File: config.mk
export PLATFORM = ihp-sg13g2
export DESIGN_NAME = mem_access_unit
export DESIGN_NICKNAME = d
export VERILOG_FILES = /design/src/rtl/mem_access_unit.sv
export SDC_FILE = /design/constraint.sdc
export NUM_CORES = 1
export LEC_CHECK = 0
export BUFFER_PORTS_ARGS = -buffer_cell sg13g2_buf_2
export CORE_MARGIN = 30
export CORE_UTILIZATION = 30
export DETAILED_ROUTE_END_ITERATION = 10
export SYNTH_ARGS = -nofsm -noshare
export SYNTH_HDL_FRONTEND = slang
export SYNTH_SLANG_ARGS = --single-unit
File: constraint.sdc
create_clock -name clk -period 1.8 [get_ports clk]
set_input_delay 0.45 -clock clk [delete_from_list [all_inputs] [get_ports clk]]
set_output_delay 0.45 -clock clk [all_outputs]
set_load 0.02 [all_outputs]
File: src/rtl/mem_access_unit.sv
// Word-granular RAM master for RISC-V byte/half/word loads and stores (RMW for sub-word stores).
// Define MEM_MISALIGNED_SPLIT_EN to split misaligned accesses that straddle two words.
module mem_access_unit #(
    parameter int unsigned ADDR_WIDTH = 16
) (
    input  logic                  clk,
    input  logic                  reset,
    input  logic                  req_valid,
    output logic                  req_ready,
    input  logic                  req_write,
    input  logic [1:0]            req_size,
    input  logic                  req_unsigned,
    input  logic [ADDR_WIDTH-1:0] req_addr,
    input  logic [31:0]           req_wdata,
    output logic                  resp_valid,
    output logic [31:0]           resp_rdata,
    output logic                  resp_error,
    output logic                  ram_we,
    output logic [ADDR_WIDTH-1:0] ram_addr,
    output logic [31:0]           ram_wdata,
    input  logic [31:0]           ram_rdata
);

    typedef enum logic [3:0] {
        StIdle,
        StAccess,
        StWrite,
        StAccessLo,
        StAccessHi,
        StRdLo,
        StRdHi,
        StWrLo,
        StWrHi
    } state_e;

    state_e                state_q, state_d;
    logic                  write_q, write_d;
    logic [1:0]            size_q, size_d;
    logic                  uns_q, uns_d;
    logic [1:0]            off_q, off_d;
    logic [ADDR_WIDTH-1:0] base_q, base_d;
    logic [31:0]           wdata_q, wdata_d;
    logic                  ram_we_q, ram_we_d;
    logic [ADDR_WIDTH-1:0] ram_addr_q, ram_addr_d;
    logic [31:0]           ram_wdata_q, ram_wdata_d;
    logic                  resp_valid_q, resp_valid_d;
    logic [31:0]           resp_rdata_q, resp_rdata_d;
    logic                  resp_error_q, resp_error_d;
`ifdef MEM_MISALIGNED_SPLIT_EN
    logic [31:0]           lo_q, lo_d;
    logic [31:0]           hi_q, hi_d;
`endif

    logic                  accept;
    logic                  misaligned;
    logic                  spans;
    logic                  bad_req;
    logic [ADDR_WIDTH-1:0] req_base;

    // Select the addressed lane of a (possibly two-word) little-endian window and extend it.
    function automatic logic [31:0] extract(input logic [63:0] dw, input logic [1:0] off,
                                            input logic [1:0] size, input logic uns);
        logic [31:0] w;
        w = 32'(dw >> {off, 3'b000});
        case (size)
            2'd0:    extract = uns ? {24'b0, w[7:0]} : {{24{w[7]}}, w[7:0]};
            2'd1:    extract = uns ? {16'b0, w[15:0]} : {{16{w[15]}}, w[15:0]};
            default: extract = w;
        endcase
    endfunction

    function automatic logic [63:0] merge(input logic [63:0] dw, input logic [31:0] wd,
                                          input logic [1:0] off, input logic [1:0] size);
        logic [63:0] mask;
        logic [63:0] data;
        case (size)
            2'd0:    mask = 64'h0000_0000_0000_00ff;
            2'd1:    mask = 64'h0000_0000_0000_ffff;
            default: mask = 64'h0000_0000_ffff_ffff;
        endcase
        mask  = mask << {off, 3'b000};
        data  = {32'b0, wd} << {off, 3'b000};
        merge = (dw & ~mask) | (data & mask);
    endfunction

    assign req_ready  = (state_q == StIdle) && !reset;
    assign accept     = req_valid && req_ready;
    assign req_base   = {req_addr[ADDR_WIDTH-1:2], 2'b00};
    assign misaligned = ((req_size == 2'd1) && req_addr[0]) ||
                        ((req_size == 2'd2) && (req_addr[1:0] != 2'b00));
    // A half at offset 1 is misaligned but still lives inside one word.
    assign spans      = ((req_size == 2'd1) && (req_addr[1:0] == 2'b11)) ||
                        ((req_size == 2'd2) && (req_addr[1:0] != 2'b00));
`ifdef MEM_MISALIGNED_SPLIT_EN
    assign bad_req    = (req_size == 2'd3);
`else
    assign bad_req    = (req_size == 2'd3) || misaligned;
`endif

    always_comb begin
        state_d      = state_q;
        write_d      = write_q;
        size_d       = size_q;
        uns_d        = uns_q;
        off_d        = off_q;
        base_d       = base_q;
        wdata_d      = wdata_q;
        ram_we_d     = 1'b0;
        ram_addr_d   = ram_addr_q;
        ram_wdata_d  = ram_wdata_q;
        resp_valid_d = 1'b0;
        resp_rdata_d = resp_rdata_q;
        resp_error_d = resp_error_q;
`ifdef MEM_MISALIGNED_SPLIT_EN
        lo_d         = lo_q;
        hi_d         = hi_q;
`endif

        unique case (state_q)
            StIdle: begin
                if (accept) begin
                    write_d = req_write;
                    size_d  = req_size;
                    uns_d   = req_unsigned;
                    off_d   = req_addr[1:0];
                    base_d  = req_base;
                    wdata_d = req_wdata;
                    if (bad_req) begin
                        resp_valid_d = 1'b1;
                        resp_error_d = 1'b1;
                        resp_rdata_d = 32'b0;
`ifdef MEM_MISALIGNED_SPLIT_EN
                    end else if (spans) begin
                        ram_addr_d = req_base;
                        state_d    = req_write ? StRdLo : StAccessLo;
`endif
                    end else begin
                        ram_addr_d = req_base;
                        state_d    = StAccess;
                        if (req_write && (req_size == 2'd2)) begin
                            ram_we_d    = 1'b1;
                            ram_wdata_d = req_wdata;
                        end
                    end
                end
            end
            StAccess: begin
                if (write_q && (size_q != 2'd2)) begin
                    ram_we_d    = 1'b1;
                    ram_wdata_d = 32'(merge({32'b0, ram_rdata}, wdata_q, off_q, size_q));
                    state_d     = StWrite;
                end else begin
                    resp_valid_d = 1'b1;
                    resp_error_d = 1'b0;
                    resp_rdata_d = write_q ? 32'b0 : extract({32'b0, ram_rdata}, off_q, size_q,
                                                             uns_q);
                    state_d      = StIdle;
                end
            end
            StWrite: begin
                resp_valid_d = 1'b1;
                resp_error_d = 1'b0;
                resp_rdata_d = 32'b0;
                state_d      = StIdle;
            end
`ifdef MEM_MISALIGNED_SPLIT_EN
            StAccessLo: begin
                lo_d       = ram_rdata;
                ram_addr_d = base_q + ADDR_WIDTH'(4);
                state_d    = StAccessHi;
            end
            StAccessHi: begin
                resp_valid_d = 1'b1;
                resp_error_d = 1'b0;
                resp_rdata_d = extract({ram_rdata, lo_q}, off_q, size_q, uns_q);
                state_d      = StIdle;
            end
            StRdLo: begin
                lo_d       = ram_rdata;
                ram_addr_d = base_q + ADDR_WIDTH'(4);
                state_d    = StRdHi;
            end
            StRdHi: begin
                {hi_d, ram_wdata_d} = merge({ram_rdata, lo_q}, wdata_q, off_q, size_q);
                ram_we_d            = 1'b1;
                ram_addr_d          = base_q;
                state_d             = StWrLo;
            end
            StWrLo: begin
                ram_we_d    = 1'b1;
                ram_addr_d  = base_q + ADDR_WIDTH'(4);
                ram_wdata_d = hi_q;
                state_d     = StWrHi;
            end
            StWrHi: begin
                resp_valid_d = 1'b1;
                resp_error_d = 1'b0;
                resp_rdata_d = 32'b0;
                state_d      = StIdle;
            end
`endif
            default: state_d = StIdle;
        endcase
    end

    always_ff @(posedge clk) begin
        if (reset) begin
            state_q      <= StIdle;
            write_q      <= 1'b0;
            size_q       <= 2'b0;
            uns_q        <= 1'b0;
            off_q        <= 2'b0;
            base_q       <= '0;
            wdata_q      <= 32'b0;
            ram_we_q     <= 1'b0;
            ram_addr_q   <= '0;
            ram_wdata_q  <= 32'b0;
            resp_valid_q <= 1'b0;
            resp_rdata_q <= 32'b0;
            resp_error_q <= 1'b0;
`ifdef MEM_MISALIGNED_SPLIT_EN
            lo_q         <= 32'b0;
            hi_q         <= 32'b0;
`endif
        end else begin
            state_q      <= state_d;
            write_q      <= write_d;
            size_q       <= size_d;
            uns_q        <= uns_d;
            off_q        <= off_d;
            base_q       <= base_d;
            wdata_q      <= wdata_d;
            ram_we_q     <= ram_we_d;
            ram_addr_q   <= ram_addr_d;
            ram_wdata_q  <= ram_wdata_d;
            resp_valid_q <= resp_valid_d;
            resp_rdata_q <= resp_rdata_d;
            resp_error_q <= resp_error_d;
`ifdef MEM_MISALIGNED_SPLIT_EN
            lo_q         <= lo_d;
            hi_q         <= hi_d;
`endif
        end
    end

    // Gate with reset so a write in flight when reset rises never reaches the RAM.
    assign ram_we     = ram_we_q && !reset;
    assign ram_addr   = ram_addr_q;
    assign ram_wdata  = ram_wdata_q;
    assign resp_valid = resp_valid_q;
    assign resp_rdata = resp_rdata_q;
    assign resp_error = resp_error_q;

endmodule

After elaboration in Yosys (flattened, before gate mapping)
Index checks and enable logic that the tools add are counted.
{"block": "classes", "bitwise_logic": 5, "eq_ne": 13, "reduce_logical": 20, "muxes": 33, "shift": 3}
{"cell": "2-to-1 mux 32 bit", "count": 10}
{"cell": "one-hot mux 32 bit (2 select lines)", "count": 3}
{"cell": "2-to-1 mux 64 bit", "count": 2}
{"cell": "one-hot mux 32 bit (3 select lines)", "count": 1}
{"cell": "AND 32 bit", "count": 2}
{"cell": "<< shifter 64 x 5 -> 32 bit", "count": 1}
{"cell": "NOT 32 bit", "count": 1}
{"cell": "OR 32 bit", "count": 1}
{"cell": "<< shifter 32 x 5 -> 32 bit", "count": 1}
{"cell": "right shift 32 x 5 -> 32 bit", "count": 1}
{"cell": "inequality test 2 bit, second input constant", "count": 6}
{"cell": "2-to-1 mux 1 bit", "count": 10}
{"cell": "2-to-1 mux 4 bit", "count": 2}
{"cell": "one-hot mux 4 bit (2 select lines)", "count": 1}
{"cell": "logical AND 1 bit", "count": 7}
{"cell": "one-hot mux 1 bit (3 select lines)", "count": 2}
{"cell": "AND reduction 5 bit", "count": 1}
{"cell": "== test 2 x 1 -> 1 bit, second input constant", "count": 2}
{"cell": "== test 2 bit, second input constant", "count": 2}
{"cell": "== test 4 x 1 -> 1 bit, second input constant", "count": 1}
{"cell": "== test 4 x 2 -> 1 bit, second input constant", "count": 1}
{"cell": "logical NOT 4 bit", "count": 1}
{"cell": "AND reduction 2 bit", "count": 2}
{"cell": "AND reduction 4 bit", "count": 1}
{"cell": "10 further kinds", "count": 12}
{"block": "totals", "elab_cells": 86, "reg_bits": 123, "inputBits": 87, "out_inout_bits": 84}

Logic depth before layout (Yosys ltp)
Gate-level depths: netlist of run 1.
{"block": "logic_depth", "ltp_word": 10, "depth_mapped": 9}

Worst setup path after synthesis of run 1
OpenSTA, ideal clock, no wires.
{"block": "synth_timing", "path_type": "input port to output port", "startpoint": "in reset", "endpoint": "out ram_we", "path_slack_ns": 0.376, "arrival_time_ns": 0.974, "n_path_buf": 3, "required_ns": 1.350, "cell_stages": 4, "cell_sequence": "buf_8 -> buf_1 -> buf_1 -> nor2b_1"}
{"block": "synth_between", "elab_chain_cells": 2}
{"element": "start: declaration", "line_no": "7", "source": "input logic reset,"}
{"element": "logical NOT 1 bit", "line_no": "247", "source": "assign ram_we = ram_we_q && !reset;"}
{"element": "logical AND 1 bit", "line_no": "247"}
{"element": "end: declaration", "line_no": "18", "source": "output logic ram_we,"}
Every way passes these cells.

Final worst setup path of run 1
{"block": "layout_timing", "startpoint": "reg off_q[0]", "endpoint": "reg ram_wdata_q[12] (netlist: ram_wdata[12])"}
{"block": "layout_between", "elab_chain_cells": 6, "elab_cells_between_ends": 8}
{"element": "start: declaration", "line_no": "40", "source": "logic [1:0] off_q, off_d;"}
{"element": "start signal: assignment", "line_no": "212", "source": "off_q <= 2'b0;"}
{"element": "start signal: assignment", "line_no": "230", "source": "off_q <= off_d;"}
{"element": "<< shifter 64 x 5 -> 32 bit", "line_no": "81", "source": "mask = mask << {off, 3'b000};"}
{"element": "NOT 32 bit", "line_no": "83", "source": "merge = (dw & ~mask) | (data & mask);"}
{"element": "AND 32 bit", "line_no": "83"}
{"element": "OR 32 bit (*)", "line_no": "83"}
{"element": "2-to-1 mux 32 bit (*)", "line_no": "148", "source": "if (write_q && (size_q != 2'd2)) begin"}
{"element": "one-hot mux 32 bit (2 select lines) (*)", "line_no": "119", "source": "unique case (state_q)"}
{"element": "end signal: assignment", "line_no": "235", "source": "ram_wdata_q <= ram_wdata_d;"}
{"element": "end: declaration", "line_no": "45", "source": "logic [31:0] ram_wdata_q, ram_wdata_d;"}
Mark *: on every way between the ends. The rest lies on a longest branch, timed or not. The select of a mux whose other input is x is not followed.
A chain may end at the register's enable or synchronous reset.

==> impl_metrics.yaml, run 1 <==
status:
  status: "finished, violations left"
  violations: "max-fanout violations"
floorplanning:
  dieArea_um2: 68500
  n_tap_cell: 0
  rows: 53
  die_h_um: 262
  die_w_um: 262
  core_area_um2: 40300
  initial_utilization_pct: 30.3
  ioPinCount: 171
drt:
  drcViolationCount: 0
  dr.pass1.iters: 4
  wirelength_metal2_um: 18900
  wl_metal4_um: 890
  via_per_inst: 5.74
  dr_wl_metal3_um: 16600
  via_count: 6465
  drt_iter0_drc: 350
  wl_um: 36400
  drtAntennaViolNets: 0
  wire_per_inst_um: 32.3
cts:
  cts_resized: 0
  clockBufferDepth: 3
  cts_max_level: 5
  postCtsSetupRepairBufs: 0
  cts_tree: "built"
  clkTransAtPathRegs_ns: 0.03
  cts_hold_buf: 0
  cts_buffers: 49
  cts_root_buf: "buf_8"
  cts_sinks: 121
  worstSkewPairLatency_ns: 0.38
pwr:
  peakVddDrop_mv: 13.1
  p_per_area_nw_per_um2: 516
  power_uw: 8330
  p_leak_uw: 1.59
worst_setup_path:
  path_cells: "buf_1 > buf_1 > buf_1 > mux2_1 > mux2_1 > nand2_1 > a221oi_1"
  cp_slowest_cell: "dfrbpq_1"
  cp_max_fo: 8
  crit_path_start_kind: "flop"
  cpMostUsedCell: "buf_1"
  cp_top_family: "buffers and inverters"
  crit_arrival_ns: 1.73
  crit_buf_inv: 3
  critical_path_required_ns: 2.03
  path_class: "reg2reg"
  critPathCaptureType: "flop"
  slowest_delay_ns: 0.26
place:
  io_buffers: 168
  gp_congestion: 0.538
  placed_cell_area_um2: 14600
  dp_hpwl_um: 30300
logic_synthesis:
  yosys_register_bits: 121
  synth_area_per_cell_um2: 16.0
  synthCells: 763
  synth_seq_area_share_pct: 48.5
  synth.top_cell.area_share_pct: 48.5
  synth.distinct_cells: 32
  synth_area_um2: 12200
  synth_area_leader_cell: "dfrbpq_1"
  synthTopCellsByArea: "dfrbpq_1, nand2_1, mux2_1"
  ys_warn_count: 1
  yosysMostFrequentCell: "nand2_1"
  synthTopCellsByCount: "nand2_1, dfrbpq_1, o21ai_1, a21oi_1, mux2_1"
  synthFlopType: "dfrbpq_1"
layout:
  nNetsFinal: 1208
  seq_area_um2: 5930
  n_fill_cell: 2588
  drive_gt1_share_pct: 21.6
  diodes: 0
  multi_input_area_um2: 5410
  design_area_um2: 16100
  area_delta_synth_final_pct: 32.0
worst_hold_path:
  hold_class: "in2reg"
timing:
  setup_viol: 0
  slew_headroom_pct: 83.7
  fin_skew_ns: 0.0228
  setup-tns-final_ns: 0
  hold_slack_ns: 0.245
  fin_crit_sh_pct: 83.7
  fmax_mhz: 664
  drv_fanout: 1
  slew_viol_final: 0
  rsz0062_at_grt: "no"
  finalHoldViolCount: 0
  tightest_slew_ns: 0.409
  min_period_ns: 1.51
global_route:
  grt_pass1_wl_um: 51400
  antenna_found_initial: 0
  grt_usage_pct: 6.88
  grt_max_degree: 17
  grt_overflow: 0
  grt_pass1_vias: 6614
flow_run:
  maxCapViolCount: 0
## registers in the layout, indices dropped and copies added (netlist names), 2 cells and up
register,flops
ram_wdata,32
off_q,2
ram_addr,14
resp_rdata,32
wdata_q,32
state_q,2
size_q,2
## worst reg2reg max path: stages, from the launching register on
cell,delay [ns]
dfrbpq_1,0.26
buf_1,0.17
buf_1,0.21
buf_1,0.26
mux2_1,0.16
mux2_1,0.10
nand2_1,0.07
a221oi_1,0.14
## kinds of logic (layout without fill, tap and decap cells)
kind of cell / Yosys count / count (layout) / share of synthesized area, %
buf+inv: 96 / 338 / 7.04
compound gates: 228 / 228 / 18.9
flops: 121 / 121 / 48.5
mux: 51 / 51 / 7.59
simple gates: 265 / 265 / 17.9
other cells: 2 / 123 / 0.119
## worst paths after layout
kind,start,end,slack [ns],cells past startpoint
setup / recovery,off_q[0],ram_wdata[12],0.29,7
hold / removal,req_wdata[28],wdata_q[28],0.25,3
setup reg to reg,off_q[0],ram_wdata[12],0.29,7
hold reg to reg,resp_rdata[8],resp_rdata[8],0.28,2
## metal layers
metal | vias to the layer above | share of wire [%] | GRT usage, %
Metal3 | 172 | 46 | 11.4
Metal2 | 2955 | 52 | 16.6
Metal4 | 2 | 2.4 | 0
Metal5 | - | 0.060 | 0
Metal1 | 3336 | - | -
## area by class of cell
class / count / share of cell area [%]
clock inverter: 7 / 0.236
multi-input combinational: 544 / 33.6
inverter: 30 / 1.04
timing repair buffer: 252 / 13.5
sequential: 121 / 36.8
tie: 123 / 5.54
clock buffer: 49 / 9.33
## through the flow
stage | worst slack [ns] | util, % | std cells
4_1_cts | 0.321 | 40.0 | 1126
3_5_place_dp | 0.163 | 36.2 | 1070
2_1_floorplan | 0.376 | - | 884
5_1_grt | 0.251 | 40.0 | 1126
3_3_place_gp | 0.212 | 36.2 | 1070
6_report | 0.294 | 40.0 | 1126
## cell usage in the layout, fill, tap and decap left out, types with 35 or more instances in the layout
cell type,instances
a21oi_1,83
nand2_1,145
tiehi,121
buf_2,178
buf_1,71
dfrbpq_1,121
mux2_1,50
nand2b_1,39
o21ai_1,85
inv_1,35
## report_power, final
| part | internal, uW | switching, uW |
|---|---|---|
| logic | 317 | 455 |
| clock network | 2640 | 1060 |
| registers | 3790 | 62.7 |
Note: power is estimated with default switching activity, not from simulation.
==> run 2, diff against run 1 <==
--- a/config.mk
+++ b/config.mk
@@ -5,6 +5,7 @@
 export SDC_FILE = /design/constraint.sdc
 export NUM_CORES = 1
 export LEC_CHECK = 0
+export ABC_AREA = 1
 export BUFFER_PORTS_ARGS = -buffer_cell sg13g2_buf_2
 export CORE_MARGIN = 30
 export CORE_UTILIZATION = 30
==> constraint.sdc (replaced) <==
create_clock -name clk -period 1.4 [get_ports clk]
set_input_delay 0.35 -clock clk [delete_from_list [all_inputs] [get_ports clk]]
set_output_delay 0.35 -clock clk [all_outputs]
set_load 0.02 [all_outputs]
==> impl_metrics.yaml, run 2 <==
status:
  status: "finished, violations left"
  violations: "max-fanout violations"
worst_setup_path:
  critical_path_required_ns: 1.64
  cp_max_fo: 8
  critPathCaptureType: "flop"
  path_class: "reg2reg"
  crit_arrival_ns: 1.54
  crit_path_start_kind: "flop"
pwr:
  peakVddDrop_mv: 14.5
  p_sw_share_pct: 19.8
  power_frac_comb_pct: 10.2
  power_frac_clock_pct: 44.1
  p_seq_share_pct: 45.8
  internal-power_uw: 8700
  p_sw_uw: 2150
  p_per_area_nw_per_um2: 622
  p_leak_uw: 1.71
timing:
  drv_fanout: 1
  tightest_slew_ns: 0.404
  setup_slack_ns: 0.0988
  min_period_ns: 1.30
  fin_skew_ns: 0.0119
  finalHoldViolCount: 0
  slew_headroom_pct: 83.9
  rsz0062_at_grt: "no"
  fmax_mhz: 769
  setup_viol: 0
  slew_viol_final: 0
  fin_crit_sh_pct: 92.9
cts:
  cts_sinks: 121
  cts_buffers: 49
  cts_root_buf: "buf_8"
  cts_tree: "built"
  cts_hold_buf: 0
  clockBufferDepth: 3
  worstSkewPairLatency_ns: 0.38
  clkTransAtPathRegs_ns: 0.02
  cts_max_level: 5
layout:
  area_delta_synth_final_pct: 32.3
  multi_input_area_um2: 5840
  diodes: 0
  utilization_pct: 40.1
  drive_gt1_share_pct: 21.4
  n_fill_cell: 2830
  layout_common_cells: "nand2_1, buf_2, tiehi, dfrbpq_1, nand3_1"
  nNetsFinal: 1451
  mostFrequentLayoutCell: "nand2_1"
  seq_area_um2: 5930
place:
  dp_hpwl_um: 32500
  gp_congestion: 0.555
  io_buffers: 168
  place_ws_ns: -0.0585
logic_synthesis:
  synth_area_leader_cell: "dfrbpq_1"
  synth_area_per_cell_um2: 13.5
  synth_seq_area_share_pct: 44.9
  synthCells: 974
  yosys_register_bits: 121
  synth.top_cell.area_share_pct: 44.9
  yosysMostFrequentCell: "nand2_1"
  ys_warn_count: 1
  synthTopCellsByArea: "dfrbpq_1, nand2_1, nand3_1"
  synth.distinct_cells: 30
  synthFlopType: "dfrbpq_1"
  synth_area_um2: 13200
  synthTopCellsByCount: "nand2_1, dfrbpq_1, nand3_1, o21ai_1, a21oi_1"
global_route:
  antenna_found_initial: 0
  grt_pass1_wl_um: 56100
  grt_max_degree: 17
  grt_pass1_vias: 7763
  grt_overflow: 0
  grt_usage_pct: 6.98
floorplanning:
  n_tap_cell: 0
  die_h_um: 270
  die_w_um: 270
  ioPinCount: 171
  dieArea_um2: 72700
  core_area_um2: 43500
  initial_utilization_pct: 30.3
  rows: 55
drt:
  drtAntennaViolNets: 0
  via_per_inst: 5.36
  drt_iter0_drc: 291
  wire_per_inst_um: 28.3
  via_count: 7338
  dr.pass1.iters: 4
  wl_um: 38700
  drcViolationCount: 0
worst_hold_path:
  hold_class: "in2reg"
flow_run:
  maxCapViolCount: 0
[run 2: cell types whose count changed in the layout (fill, tap and decap cells not counted), moves of 15 or more]
cell | before | now
inv_1 | 35 | 102
a221oi_1 | 31 | 0
nand2b_1 | 39 | 10
buf_1 | 71 | 88
o21ai_1 | 85 | 101
nand2_1 | 145 | 259
a22oi_1 | 22 | 7
mux2_1 | 50 | 5
nor2b_1 | 22 | 5
nand3_1 | 2 | 111
[run 2: cell families after synthesis]
family	share of synthesized area, %
buffers and inverters	10.7
muxes	0.688
and+or+nand+nor	27.8
other	0.110
DFF	44.9
AOI/OAI and AO/OA	15.8
[run 2: power groups by stage]
| stage | Clock [uW] | Sequential (uW) | Combinational [uW] |
|---|---|---|---|
| 2_1_floorplan | 0 | 5010 | 666 |
| 3_3_place_gp | 0 | 5000 | 1070 |
| 3_5_place_dp | 0 | 5000 | 1090 |
| 4_1_cts | 4830 | 4960 | 1090 |
| 5_1_grt | 5030 | 4980 | 1230 |
| 6_report | 4780 | 4970 | 1100 |
[run 2: area by class of cell]
type	instances	share of cell area, %
inverter	99	3.23
sequential	121	34.0
clock buffer	49	8.62
timing repair buffer	294	15.4
multi-input combinational	676	33.4
clock inverter	7	0.218
tie	123	5.12
[run 2: critical path, cell delays in order (launching register included)]
cell and delay, ns:
dfrbpq_1 0.24, inv_1 0.06, nand2_1 0.05, buf_1 0.17
buf_2 0.18, buf_1 0.13, buf_2 0.12, nand2_1 0.07
nand2_1 0.06, nor2_2 0.03, nor2_1 0.06
[run 2: worst paths after layout]
| check | slack (ns) | from | cells after the start | to |
|---|---|---|---|---|
| min | 0.16 | req_unsigned | 3 | uns_q |
| min reg2reg | 0.28 | ram_addr[15] | 2 | ram_addr[15] |
| max | 0.1 | state_q[1] | 10 | ram_wdata[14] |
| max reg2reg | 0.1 | state_q[1] | 10 | ram_wdata[14] |
[run 2: metal layers]
metal,GRT usage [%],vias up,routed length [um]
Metal5,0,-,9
Metal3,12.4,108,18900
Metal1,-,3918,-
Metal2,15.8,3310,18900
Metal4,0.0534,2,798
[run 2: per-stage QoR]
stage | power, uW | instance area, um2 | hold WS (ns) | setup TNS, ns | std cells
floorplan | 5680 | 14100 | 0.272 | 0 | 1095
global placement | 6070 | 15900 | 0.275 | -0.000208 | 1312
detailed placement | 6090 | 15900 | 0.279 | -0.458 | 1312
CTS | 10900 | 17400 | 0.130 | 0 | 1368
global route | 11200 | 17500 | 0.137 | 0 | 1369
finish | 10900 | 17500 | 0.162 | 0 | 1369
[run 2: repair_timing]
item | 4_1_cts | 5_1_grt
endpoints found under the hold margin | 0 | 0
setup buffers | 0 | 1
endpoints found under the setup margin | 0 | 7
gates resized for setup | 0 | 2
